## config.mk

```make
export PLATFORM = ihp-sg13g2
export DESIGN_NAME = sinc3_decim_ctrl_flat
export DESIGN_NICKNAME = d
export VERILOG_FILES = /design/src/rtl/sinc3_decim_ctrl_if.sv /design/src/rtl/sinc3_decim_ctrl.sv /design/src/flat_wrapper.sv
export SDC_FILE = /design/constraint.sdc
export NUM_CORES = 1
export LEC_CHECK = 0
export BUFFER_PORTS_ARGS = -buffer_cell sg13g2_buf_2
export CAP_MARGIN = 25
export CORE_MARGIN = 35
export CORE_UTILIZATION = 45
export CTS_CLUSTER_SIZE = 4
export DETAILED_ROUTE_END_ITERATION = 16
export GPL_ROUTABILITY_DRIVEN = 0
export PLACE_DENSITY = 0.83
export RECOVER_POWER = 100
export SLEW_MARGIN = 20
export SYNTH_ARGS = -nofsm -noshare
export SYNTH_HDL_FRONTEND = slang
export SYNTH_SLANG_ARGS = --single-unit
```

## constraint.sdc

```tcl
create_clock -name mclkin -period 1.3 [get_ports mclkin]
set_clock_uncertainty 0.15 [all_clocks]
set_input_delay 0 -clock mclkin [delete_from_list [all_inputs] [get_ports mclkin]]
set_output_delay 0 -clock mclkin [all_outputs]
set_load 0.01 [all_outputs]
```

## src/rtl/sinc3_decim_ctrl_if.sv

```systemverilog
// sinc3_decim_ctrl_if: output word handshake bundle.
// master drives data/valid, slave returns ready.
interface sinc3_decim_ctrl_if #(
  parameter int WIDTH = 16
);
  logic [WIDTH-1:0] out_data;
  logic             out_valid;
  logic             out_ready;

  modport master (
    output out_data,
    output out_valid,
    input  out_ready
  );

  modport slave (
    input  out_data,
    input  out_valid,
    output out_ready
  );
endinterface

```

## src/rtl/sinc3_decim_ctrl.sv

```systemverilog
// sinc3_decim_ctrl: word_clk generator, settle discard, output capture.
// Optional macro SINC3_CTRL_OVR_CNT_EN adds the ovr_cnt saturating counter.
module sinc3_decim_ctrl #(
  parameter int WIDTH        = 16,
  parameter int SETTLE_WORDS = 4,
  parameter int CAP_DLY      = 2
) (
  input  logic             mclkin,
  input  logic             rst,
  input  logic             en,
  input  logic [1:0]       dec_sel,
  input  logic [WIDTH-1:0] filt_data,
  input  logic             ovr_clr,
  output logic             word_clk,
  output logic             word_stb,
  output logic [1:0]       state,
  output logic             overrun,
`ifdef SINC3_CTRL_OVR_CNT_EN
  output logic [7:0]       ovr_cnt,
`endif
  sinc3_decim_ctrl_if.master bus
);

  localparam int SW = $clog2(SETTLE_WORDS + 1);

  typedef enum logic [1:0] {
    IDLE   = 2'd0,
    SETTLE = 2'd1,
    RUN    = 2'd2
  } st_t;

  st_t           st_q;
  st_t           st_d;
  logic [7:0]    div_cnt;
  logic [7:0]    div_nxt;
  logic [8:0]    dr_reg;
  logic [8:0]    dr_sel;
  logic [SW-1:0] settle_cnt;
  logic          start;
  logic          cap;
  logic          live;
  logic          last_settle;
  logic          ovr_evt;

  // state register
  always_ff @(posedge mclkin or posedge rst) begin
    if (rst) st_q <= IDLE;
    else     st_q <= st_d;
  end

  // next-state decode
  always_comb begin
    st_d = st_q;
    unique case (st_q)
      IDLE:    if (en) st_d = SETTLE;
      SETTLE: begin
        if (!en)              st_d = IDLE;
        else if (last_settle) st_d = RUN;
      end
      RUN:     if (!en) st_d = IDLE;
      default: st_d = IDLE;
    endcase
  end

  // decoded controls and state output
  always_comb begin
    state       = st_q;
    dr_sel      = 9'd32 << dec_sel;
    start       = (st_q == IDLE) && en;
    cap         = (st_q != IDLE) && en &&
                  (div_cnt == 8'(CAP_DLY));
    live        = cap && (st_q == RUN);
    last_settle = cap && (st_q == SETTLE) &&
                  (settle_cnt == SW'(SETTLE_WORDS - 1));
    ovr_evt     = live && bus.out_valid && !bus.out_ready;
    if ({1'b0, div_cnt} == dr_reg - 9'd1) div_nxt = 8'd0;
    else                                  div_nxt = div_cnt + 8'd1;
  end

  // divider, word clock, settle count and output word register
  always_ff @(posedge mclkin or posedge rst) begin
    if (rst) begin
      div_cnt       <= 8'd0;
      dr_reg        <= 9'd32;
      settle_cnt    <= '0;
      word_clk      <= 1'b0;
      word_stb      <= 1'b0;
      bus.out_data  <= '0;
      bus.out_valid <= 1'b0;
    end else begin
      unique case (1'b1)
        start: begin
          dr_reg     <= dr_sel;
          div_cnt    <= 8'd0;
          word_clk   <= 1'b1;
          word_stb   <= 1'b1;
          settle_cnt <= '0;
        end
        !en: begin
          div_cnt       <= 8'd0;
          word_clk      <= 1'b0;
          word_stb      <= 1'b0;
          bus.out_valid <= 1'b0;
        end
        default: begin
          div_cnt  <= div_nxt;
          word_clk <= {1'b0, div_nxt} < (dr_reg >> 1);
          word_stb <= (div_nxt == 8'd0);
          if (cap && (st_q == SETTLE))
            settle_cnt <= settle_cnt + SW'(1);
          if (live) begin
            bus.out_data  <= filt_data;
            bus.out_valid <= 1'b1;
          end else if (bus.out_valid && bus.out_ready) begin
            bus.out_valid <= 1'b0;
          end
        end
      endcase
    end
  end

  // sticky overrun: a new event beats a simultaneous clear
  always_ff @(posedge mclkin or posedge rst) begin
    if (rst)          overrun <= 1'b0;
    else if (start)   overrun <= 1'b0;
    else if (ovr_evt) overrun <= 1'b1;
    else if (ovr_clr) overrun <= 1'b0;
  end

`ifdef SINC3_CTRL_OVR_CNT_EN
  // saturating overrun event counter
  always_ff @(posedge mclkin or posedge rst) begin
    if (rst)                  ovr_cnt <= 8'd0;
    else if (start)           ovr_cnt <= 8'd0;
    else if (ovr_evt) begin
      if (ovr_clr)            ovr_cnt <= 8'd1;
      else if (ovr_cnt != '1) ovr_cnt <= ovr_cnt + 8'd1;
    end else if (ovr_clr)     ovr_cnt <= 8'd0;
  end
`endif

endmodule

```

## src/flat_wrapper.sv

```systemverilog
// flat-port wrapper written by rule: the top's interface ports become plain ports
module sinc3_decim_ctrl_flat 
#(
  parameter int WIDTH        = 16,
  parameter int SETTLE_WORDS = 4,
  parameter int CAP_DLY      = 2
)
  (mclkin, rst, en, dec_sel, filt_data, ovr_clr, word_clk, word_stb, state, overrun, bus_out_data, bus_out_valid, bus_out_ready);
  sinc3_decim_ctrl_if #(.WIDTH(WIDTH)) bus_i ();
  input  logic mclkin;
  input  logic rst;
  input  logic en;
  input  logic [1:0] dec_sel;
  input  logic [WIDTH-1:0] filt_data;
  input  logic ovr_clr;
  output logic word_clk;
  output logic word_stb;
  output logic [1:0] state;
  output logic overrun;
  output wire logic [$bits(bus_i.out_data)-1:0] bus_out_data;
  output wire logic [$bits(bus_i.out_valid)-1:0] bus_out_valid;
  input wire logic [$bits(bus_i.out_ready)-1:0] bus_out_ready;
  assign bus_out_data = bus_i.out_data;
  assign bus_out_valid = bus_i.out_valid;
  assign bus_i.out_ready = bus_out_ready;
  sinc3_decim_ctrl #(.WIDTH(WIDTH), .SETTLE_WORDS(SETTLE_WORDS), .CAP_DLY(CAP_DLY)) u_core (.mclkin(mclkin), .rst(rst), .en(en), .dec_sel(dec_sel), .filt_data(filt_data), .ovr_clr(ovr_clr), .word_clk(word_clk), .word_stb(word_stb), .state(state), .overrun(overrun), .bus(bus_i));
endmodule
```

---- Word-level counts from Yosys, hierarchy flattened ----
Index checks and enable logic that the tools add are counted.
storage, ports and cells
  bits in registers ....................... 42
  output and inout port bits .............. 22
cells by class
  add/subtract/negate cells ............... 3
  $lt $le $gt $ge ......................... 1
  equal/unequal tests ..................... 8
  shifts and indexed selects .............. 1
  mux-type cells .......................... 17
  bitwise gates (word level) .............. 2
  reductions and logical operators ........ 22
operator list
  operator                                          count
  2-to-1 mux 8 bit                                  2
  == test 8 x 9 -> 1 bit                            1
  logical AND 1 bit                                 9
  left shift 6 x 2 -> 9 bit, first input constant   1
  subtractor 9 x 1 -> 9 bit, second input constant  1
  adder 8 x 1 -> 8 bit, second input constant       1
  == test 8 x 2 -> 1 bit, second input constant     1
  zero test 8 bit                                   1
  less-than comparator 8 bit                        1
  2-to-1 mux 2 bit                                  4
  one-hot mux 1 bit (2 select lines)                3
  one-hot mux 2 bit (3 select lines)                1
  one-hot mux 3 bit (2 select lines)                1
  AND reduction 2 bit                               3
  nonzero test 3 bit                                2
  2-to-1 mux 1 bit                                  5
  != test 2 bit, second input constant              2
  nonzero test 2 bit                                2
  adder 3 x 1 -> 3 bit, second input constant       1
  == test 3 x 2 -> 1 bit, second input constant     1
  2-to-1 mux 3 bit                                  1
  != test 3 x 2 -> 1 bit, second input constant     1
  AND reduction 3 bit                               1
  == test 2 x 1 -> 1 bit, second input constant     1
  5 further kinds                                   7

---- Longest topological paths before layout ----
Gate-level depths: netlist (run 1).
  depth after elaboration ................. 8
  depth in mapped cells ................... 8

---- Worst setup path after synthesis (run 1) ----
No wires, ideal clock.
  path kind ............................... register to register
  start ................................... register u_core.st_q[0] (netlist: u_core.state[0])
  end ..................................... register, netlist name u_core.bus.out_data[10]
  arrival time ............................ 1.114 ns
  data required time ...................... 1.028 ns
  path slack .............................. -0.086 ns
  cell stages (with the launch flop) ...... 8
  cell sequence ........................... dfrbpq_1 -> o21ai_1 -> buf_4 -> nor2_2 -> nand3_1 -> nor2_2 -> buf_8 -> mux2_1
between the ends
  word-level cells in the longest chain between the ends .. 5
RTL lines
  item                                                                      RTL line                                        source
  from (decl)                                                               sinc3_decim_ctrl.sv:32                          st_t st_q;
  from (signal assigned)                                                    sinc3_decim_ctrl.sv:48                          else st_q <= st_d;
  zero test 2 bit / nonzero test 2 bit (equally long branches)              sinc3_decim_ctrl.sv:69, sinc3_decim_ctrl.sv:70
  logical AND 1 bit (on tied branches)                                      sinc3_decim_ctrl.sv:69, sinc3_decim_ctrl.sv:70
  OR reduction 2 bit (no line) / logical AND 1 bit (equally long branches)  -
  NOT 1 bit (no line) / logical AND 1 bit (equally long branches)           -
  AND reduction 2 bit (no line) (*)                                         -
Every way passes the cells marked *; elsewhere a longest branch is shown, timed or not.
A chain may end at the register's enable or synchronous reset.

---- Worst setup path after layout (run 1) ----
  start ................................... register u_core.div_cnt[5]
  end ..................................... register u_core.word_clk
between the ends
  word-level cells in the longest chain between the ends .. 4
RTL lines
  item                                                                   RTL line                                        source
  from (decl)                                                            sinc3_decim_ctrl.sv:34                          logic [7:0] div_cnt;
  from (signal assigned)                                                 sinc3_decim_ctrl.sv:106                         div_cnt <= div_nxt;
  adder 8 x 1 -> 8 bit / == test 8 x 9 -> 1 bit (equally long branches)  sinc3_decim_ctrl.sv:77, sinc3_decim_ctrl.sv:76
  2-to-1 mux 8 bit (*)                                                   sinc3_decim_ctrl.sv:76                          if ({1'b0, div_cnt} == dr_reg - 9'd1) div_nxt = 8'd0;
  less-than comparator 8 bit (*)                                         sinc3_decim_ctrl.sv:107                         word_clk <= {1'b0, div_nxt} < (dr_reg >> 1);
  one-hot mux 1 bit (2 select lines) (*)                                 sinc3_decim_ctrl.sv:91                          unique case (1'b1)
  to (signal assigned)                                                   sinc3_decim_ctrl.sv:107
  to (decl)                                                              sinc3_decim_ctrl.sv:14                          output logic word_clk,
Marks and branches as above.

==> reports/metrics.cfg, run 1 <==
[routing]
first_iter_violations=111
wl_per_cell_um=28.7
drc_errors=0
num_vias=1866
drt_first_pass_iters=4
ant_nets=0
routed_wl_mm=8.94
via_per_inst=5.98

[grt]
grt_pass1_wl_mm=12.4
grt_pass1_vias=1809
antenna_found_initial=0
grt-ovfl-total=0
grt_max_degree=9
grtUsageTotal=0.0462

[cts]
cts_max_path_buffers=2
clkTransAtPathRegs_ps=40
cts_buffers=9
numClockSinks=37
tritoncts=done
cts-root-buf=buf_4
cts_max_level=3
insertion_delay_ps=220

[logic_synthesis]
synth_cell_types=31
synth_seq_cells=37
netlist.top_cell.by_area=dfrbpq_1
avgSynthCellArea_um2=18.5
ys_top_cells_by_area=dfrbpq_1 54%, mux2_1 5.4%, mux2_2 4.2%, o21ai_1 4.0%, nor2_1 3.5%
ys.flop_type=dfrbpq_1
synth_cells=182
yosysWarningCount=1
ys_seq_area_frac=0.539
syn_nets=205
synth_top_area_frac=0.539
syn_area_um2=3360

[job]
maxCapViolations=0

[critical_path]
crit_slowest_cell=dfrbpq_1
critPathMaxFanout=8
cp.arrival_ps=1350
cpLargestDelayFamily=simple AND/OR/NAND/NOR gates
critPathMaxStageDelay_ps=220
start_kind=register
crit_buf_inv=2
crit_top_cell=a221oi_1
path_cells=buf_8 -> buf_1 -> nand4_1 -> a221oi_1 -> or3_1 -> a221oi_1 -> a221oi_1 -> nor3_1
cp.required_ps=1260
path_class=register to register
end_kind=register

[die]
rows=22
chipHeight_um=156
nWellTaps=0
start_util=0.471
die-area_um2=24500
core_area_um2=7150
fp.dieW_um=156
pin_count=45

[power]
ir_worst_vdd_mv=3.85
power_density_nw_per_um2=506
power_leakage_nw=189

[sta]
finalHoldViolations=0
fmaxAchievable_mhz=721
max_slew_margin=0.899
fanout_violations=0
drv_slew=0
rsz0062_at_grt=true
setup_tns_ps=-1020
fin_crit_ps=1390
setup_violations=22
tightest_slew_ps=254
fin_hold_ws_ps=160
worst_slack_ps=-87.6
period_share=1.07

[layout]
largest_register_ffs=16
fin_area_um2=4700
area_growth_pct=39.7
drive_gt1_frac=0.215
diodes=0
final_cells=312
fin_nets=330

[place]
dpl.hpwl_mm=5.94
dp_cells=266
placement.cell_area_um2=4060
io_buffers=44
pre_cts_slack_ps=-74.7

[hold_path]
hp-class=register to register

[status]
status=finished, violations left
violations=setup timing

[report_power, final]
part	total [mW]	switching, mW	internal, mW
Clock	0.577	0.282	0.295
Combinational	0.225	0.111	0.114
Sequential	1.57	0.0119	1.56
Total	2.38	0.405	1.97
[timing repair]
action	4_1_cts	5_1_grt
endpoints found under the setup margin	4	26
pin swaps	7	5
gates resized for setup	7	11
hold buffers	22	0
endpoints found under the hold margin	29	0
setup buffers	7	2
[per-stage QoR]
stage                util  power [mW]
floorplan               -        1.69
global placement    0.569        1.75
detailed placement  0.569        1.76
CTS                 0.653        2.36
global route        0.657        2.44
finish              0.657        2.38
[tightest hold or removal path, cell delays in order (launching register included)]
cell	delay [ps]
dfrbpq_1	190
nand3_1	40
o21ai_1	40
[worst paths after layout]
| path | from | to | slack [ps] | cells after the start |
|---|---|---|---|---|
| worst min register to register | u_core.bus.out_valid$_DFFE_PP0P_ | u_core.bus.out_valid$_DFFE_PP0P_ | 160 | 2 |
| max in group asynchronous | rst | u_core.bus.out_data[11]$_DFFE_PP0P_ | 320 | 4 |
| worst max register to register | u_core.div_cnt[5]$_DFF_PP0_ | u_core.word_clk$_DFF_PP0_ | -90 | 8 |
| worst min-delay path | u_core.bus.out_valid$_DFFE_PP0P_ | u_core.bus.out_valid$_DFFE_PP0P_ | 160 | 2 |
| worst max-delay path | u_core.div_cnt[5]$_DFF_PP0_ | u_core.word_clk$_DFF_PP0_ | -90 | 8 |
| min in group asynchronous | rst | u_core.overrun$_DFFE_PP0P_ | 360 | 3 |
[metal layers]
layer,global-route usage,vias up,wire [um]
Metal4,0,0,377
Metal2,0.129,867,5310
Metal5,0,-,0
Metal3,0.0629,79,3260
Metal1,-,920,-
[synth_stat cells, types with 4 or more instances]
library cell and number:
dfrbpq_1 37, nor2_1 16, o21ai_1 15, nand2_1 12
inv_1 11, mux2_1 10, nand3_1 9, a21oi_1 7
mux2_2 7, nor3_1 7, nand2b_1 5, xnor2_1 5
a221oi_1 4, nand4_1 4, xor2_1 4
[layout make-up]
class                      instances  area (um2)
fill                             330        2450
sequential                        37        1830
multi-input combinational        127        1450
timing repair buffer             121        1180
clock buffer                      13         160
inverter                          11        59.9
clock inverter                     3        16.3
[cell usage in the layout, fill, tap and decap left out, types with 4 or more instances in the layout]
| cell type | instances |
|---|---|
| xnor2_1 | 5 |
| dlygate4sd3_1 | 22 |
| nand3_1 | 9 |
| dfrbpq_2 | 8 |
| nand2_1 | 11 |
| nor2_1 | 15 |
| dfrbpq_1 | 29 |
| a221oi_1 | 4 |
| inv_1 | 14 |
| mux2_2 | 7 |
| buf_4 | 10 |
| mux2_1 | 10 |
| buf_1 | 72 |
| nor3_1 | 4 |
| nand4_1 | 4 |
| nand2b_1 | 5 |
| xor2_1 | 4 |
| buf_2 | 27 |
| a21oi_1 | 7 |
| o21ai_1 | 15 |
[cell families (layout without fill, tap and decap cells)]
| group | after synthesis | count (layout) | synth area share |
|---|---|---|---|
| muxes | 17 | 17 | 0.0955 |
| AOI/OAI and AO/OA | 30 | 30 | 0.0906 |
| and+or+nand+nor | 71 | 71 | 0.193 |
| buffers and inverters | 18 | 148 | 0.0426 |
| xor gates and xnor gates | 9 | 9 | 0.0389 |
| DFF | 37 | 37 | 0.539 |
Power figures use the tool's default switching activity.
==> inputs of run 2 (changes only) <==
--- a/config.mk
+++ b/config.mk
@@ -5,14 +5,14 @@
 export SDC_FILE = /design/constraint.sdc
 export NUM_CORES = 1
 export LEC_CHECK = 0
-export BUFFER_PORTS_ARGS = -buffer_cell sg13g2_buf_2
 export CAP_MARGIN = 25
 export CORE_MARGIN = 35
 export CORE_UTILIZATION = 45
 export CTS_CLUSTER_SIZE = 4
 export DETAILED_ROUTE_END_ITERATION = 16
+export DONT_BUFFER_PORTS = 1
 export GPL_ROUTABILITY_DRIVEN = 0
-export PLACE_DENSITY = 0.83
+export PLACE_DENSITY = 0.75
 export RECOVER_POWER = 100
 export SLEW_MARGIN = 20
 export SYNTH_ARGS = -nofsm -noshare
==> run 2 against run 1 <==
Global-route usage decreased by 0.089 points. Fmax decreased by 3.4%. The run still ends with setup timing unresolved. Core utilization decreased by 1.2 points. Power decreased by 0.54%. Sequential share of layout area increased by 0.62 points. Routed wire length decreased by 6.3%. Non-clock buffer count decreased by 24. Design area decreased by 1.8%. Flip-flop and latch count unchanged. Clock power increased by 0.7%. Worst setup slack got worse by 48 ps.
==> reports/metrics.cfg, run 2 (synthesis results as in run 1) <==
[die]
nWellTaps=0
core_area_um2=7150
pin_count=45
fp.dieW_um=156
rows=22
die-area_um2=24500
chipHeight_um=156
start_util=0.471

[place]
io_buffers=0
pre_cts_slack_ps=-249
dpl.hpwl_mm=5.73
placement.cell_area_um2=3790
dp_cells=233

[routing]
wl_per_cell_um=29.1
drt_first_pass_iters=4
num_vias=1751
drc_errors=0
routed_wl_mm=8.38
first_iter_violations=118
via_per_inst=6.08
ant_nets=0

[sta]
fmaxAchievable_mhz=696
fin_crit_ps=1440
fanout_violations=0
setup_violations=24
worst_slack_ps=-136
max_slew_margin=0.905
period_share=1.10
finalHoldViolations=0
rsz0062_at_grt=true
setup_tns_ps=-2170
drv_slew=0
tightest_slew_ps=239

[critical_path]
end_kind=register
critPathMaxStageDelay_ps=220
cp.required_ps=1260
critPathMaxFanout=6
start_kind=register
r2r-start=u_core.div_cnt[1]$_DFF_PP0_
startpoint=u_core.div_cnt[1]$_DFF_PP0_
cp.arrival_ps=1400
path_cells=buf_2 -> and4_2 -> nand2_2 -> buf_2 -> nor4_1 -> a221oi_1 -> a221oi_1 -> nor3_1
path_class=register to register
crit_slowest_cell=and4_2

[grt]
grtUsageTotal=0.0453
grt-ovfl-total=0
grt_pass1_vias=1708
grt_max_degree=9
antenna_found_initial=0
grt_pass1_wl_mm=11.8

[power]
ir_worst_vdd_mv=4.55
power_density_nw_per_um2=512
p_total_mw=2.36
power_leakage_nw=196

[cts]
cts_max_level=3
cts_max_path_buffers=2
numClockSinks=37
insertion_delay_ps=230
cts-root-buf=buf_4
clkTransAtPathRegs_ps=50
tritoncts=done
cts_buffers=9

[layout]
diodes=0
area_growth_pct=37.2
most-common-layout-cells=57 x buf_1, 31 x dfrbpq_1, 22 x dlygate4sd3_1
final_common_cell=buf_1
fin_nets=306
fin_area_um2=4610
largest_register_ffs=16
drive_gt1_frac=0.208
final_cells=288

[hold_path]
hold_start=en
hp-class=primary input to register

[status]
violations=setup timing
status=finished, violations left

[job]
maxCapViolations=0

==> run 2: cell count changes in the layout (fill, tap and decap cells not counted), moves of 2 or more <==
cell / delta
dfrbpq_2: -2
dfrbpq_1: +2
a21oi_2: +2
buf_1: -15
a21oi_1: -2
buf_8: +3
buf_2: -15
==> run 2: through the flow <==
stage / hold slack (ps) / util
final: 38.1 / 0.646
after global routing: 31.4 / 0.646
after CTS: 96.2 / 0.633
after detailed placement: -52.0 / 0.530
after global placement: -52.6 / 0.529
after floorplan: -65.4 / -
==> run 2: final cells by class <==
| cell class | instances | area (um2) |
|---|---|---|
| clock buffer | 13 | 160 |
| multi-input combinational | 127 | 1470 |
| inverter | 11 | 61.7 |
| clock inverter | 3 | 16.3 |
| fill | 336 | 2530 |
| timing repair buffer | 97 | 1080 |
| sequential | 37 | 1820 |
==> run 2: what timing repair did <==
action | CTS | global route
gates resized for setup | 18 | 16
endpoints found under the hold margin | 39 | 0
endpoints found under the setup margin | 25 | 27
setup buffers | 12 | 6
cloned | 0 | 0
pin swaps | 13 | 11
hold buffers | 23 | 0
==> run 2: worst paths after layout <==
| kind | end | slack (ps) | cells after the start |
|---|---|---|---|
| max | u_core.word_clk$_DFF_PP0_ | -140 | 8 |
| min | u_core.word_stb$_DFF_PP0_ | 40 | 3 |
| max reg2reg | u_core.word_clk$_DFF_PP0_ | -140 | 8 |
| min reg2reg | u_core.div_cnt[1]$_DFF_PP0_ | 190 | 2 |
| max in group asynchronous | u_core.settle_cnt[1]$_DFFE_PP0P_ | 270 | 4 |
| min in group asynchronous | u_core.bus.out_data[11]$_DFFE_PP0P_ | 290 | 2 |
==> run 2: routing by layer <==
metal   part of all wire  wire length (um)  GRT usage
Metal2              0.57              4790      0.124
Metal3              0.39              3230     0.0641
Metal4             0.043               358          0
Metal5                 0                 0          0
==> run 2: worst max-delay path: cells and delay by family, from the launching register on <==
kind            cells  cell delay (ps)
buf+inv             2              200
simple gates        4              560
compound gates      2              210
flops               1              190
==> run 2: report_power, final <==
| part | switching, mW | internal, mW |
|---|---|---|
| clock network | 0.286 | 0.295 |
| logic | 0.104 | 0.103 |
| registers | 0.0138 | 1.56 |
==> inputs of run 3 (changes only) <==
==> constraint.sdc (replaced) <==
create_clock -name mclkin -period 1.3 [get_ports mclkin]
set_clock_uncertainty 0.15 [all_clocks]
set_input_delay 0 -clock mclkin [delete_from_list [all_inputs] [get_ports mclkin]]
set_output_delay 0 -clock mclkin [all_outputs]
set_load 0.1 [all_outputs]
==> run 3 against run 2 <==
The run still ends with setup timing unresolved. Flip-flop and latch count stayed put. Routed wire length is 2.7% lower. Sequential share of layout area is 0.17 points lower. Clock power hardly changed. Design area is 0.63% higher. First-iteration DRC count is 0.85% lower. Global-route usage is 0.053 points lower. Non-clock buffer count is 9 higher. Power is 0.40% higher. Combinational power is 3% lower. Critical path type unchanged.
==> reports/metrics.cfg, run 3 (synthesis results as in run 1) <==
[cts]
clkTransAtPathRegs_ps=50
cts_max_path_buffers=2
tritoncts=done
cts_buffers=9
cts_max_level=3
cts-root-buf=buf_4
insertion_delay_ps=230
numClockSinks=37

[die]
start_util=0.471
core_area_um2=7150
chipHeight_um=156
rows=22
fp.dieW_um=156
nWellTaps=0
die-area_um2=24500
pin_count=45

[routing]
ant_nets=0
routed_wl_mm=8.15
first_iter_violations=117
num_vias=1760
via_per_inst=5.93
wl_per_cell_um=27.4
drt_first_pass_iters=4
drc_errors=0

[grt]
grt_pass1_vias=1715
antenna_found_initial=0
grtUsageTotal=0.0448
grt_max_degree=9
grt_pass1_wl_mm=12.0
grt-ovfl-total=0

[power]
ir_worst_vdd_mv=10.3
power_leakage_nw=194
power_density_nw_per_um2=511

[hold_path]
hold-path-endpoint=u_core.bus.out_data[15]$_DFFE_PP0P_
hold_start=filt_data[15]
hp-class=primary input to register
whs_path_depth=2

[layout]
fin_nets=315
post-route-util=0.650
most-common-layout-cells=74 x buf_1, 29 x dfrbpq_1, 22 x dlygate4sd3_1
largest_register_ffs=16
area_growth_pct=38.1
final_common_cell=buf_1
drive_gt1_frac=0.168
diodes=0
n_fill_cell=329

[sta]
setup_tns_ps=-709
fmaxAchievable_mhz=697
rsz0062_at_grt=true
period_share=1.10
fanout_violations=0
fin_crit_ps=1430
max_slew_margin=0.824
setup_violations=16
finalHoldViolations=0
worst_slack_ps=-134
drv_slew=0
tightest_slew_ps=442

[place]
io_buffers=0
pre_cts_slack_ps=-77.8
dpl.hpwl_mm=5.81

[status]
violations=setup timing
status=finished, violations left

[critical_path]
path_class=register to register
rrSetupSlack_ps=-130
end_kind=register
r2r_end=u_core.word_clk$_DFF_PP0_
start_kind=register
r2r-start=u_core.div_cnt[6]$_DFF_PP0_
critPathMaxFanout=2
cp.required_ps=1240
cp.arrival_ps=1370
reg2reg_depth=8

[job]
maxCapViolations=0

[run 3: changes by cell type in the layout (fill, tap and decap cells not counted), sizes merged]
cell         delta
buf            +10
dlygate4sd2     -1
[run 3: worst max path at each step]
stage                                      from                                  end  slack [ps]  depth (start not counted)
floorplan           u_core.state[0]$_DFFE_PP0P_  u_core.bus.out_data[10]$_DFFE_PP0P_        -220                          7
global placement    u_core.div_cnt[7]$_DFF_PP0_            u_core.word_clk$_DFF_PP0_         -30                          7
detailed placement  u_core.div_cnt[5]$_DFF_PP0_            u_core.word_clk$_DFF_PP0_         -80                          8
CTS                 u_core.div_cnt[6]$_DFF_PP0_            u_core.word_clk$_DFF_PP0_         -60                          8
global route        u_core.div_cnt[6]$_DFF_PP0_            u_core.word_clk$_DFF_PP0_        -200                          9
finish              u_core.div_cnt[6]$_DFF_PP0_            u_core.word_clk$_DFF_PP0_        -130                          8
[run 3: where the power goes]
| group | switching (mW) | internal, mW |
|---|---|---|
| registers | 0.0301 | 1.56 |
| logic | 0.103 | 0.0983 |
| clock network | 0.285 | 0.295 |
[run 3: what timing repair did]
action / 4_1_cts / 5_1_grt
hold buffers: 22 / 0
endpoints found under the hold margin: 40 / 0
pin swaps: 12 / 13
setup buffers: 4 / 6
setup endpoints to repair: 20 / 27
resized for setup: 14 / 8
[run 3: area by class of cell]
class,count,area [um2],share of cell area
clock buffer,13,160,0.0344
clock inverter,3,16.3,0.00352
inverter,11,59.9,0.0129
multi-input combinational,127,1450,0.313
sequential,37,1830,0.394
timing repair buffer,106,1130,0.243
[run 3: through the flow]
| stage | area, um2 | hold WS (ps) | power (mW) | instances |
|---|---|---|---|---|
| CTS | 4580 | 109 | 2.37 | 294 |
| detailed placement | 3940 | -55.2 | 1.76 | 252 |
| global placement | 3940 | -55.2 | 1.75 | 252 |
| finish | 4640 | 125 | 2.37 | 297 |
| floorplan | 3390 | -65.4 | 1.71 | 182 |
| global route | 4640 | 109 | 2.44 | 297 |
[run 3: layer usage]
metal	GRT usage	wire, um	vias up
Metal3	0.0583	2960	43
Metal5	0	0	-
Metal1	-	-	898
Metal2	0.129	4840	819
Metal4	0	346	0
[run 3: critical path, stage by stage (launching register included)]
cell	delay (ps)
dfrbpq_2	200
buf_8	80
xor2_1	110
mux2_1	180
nor2_2	50
or3_1	140
a221oi_1	180
a221oi_1	80
nor3_1	120
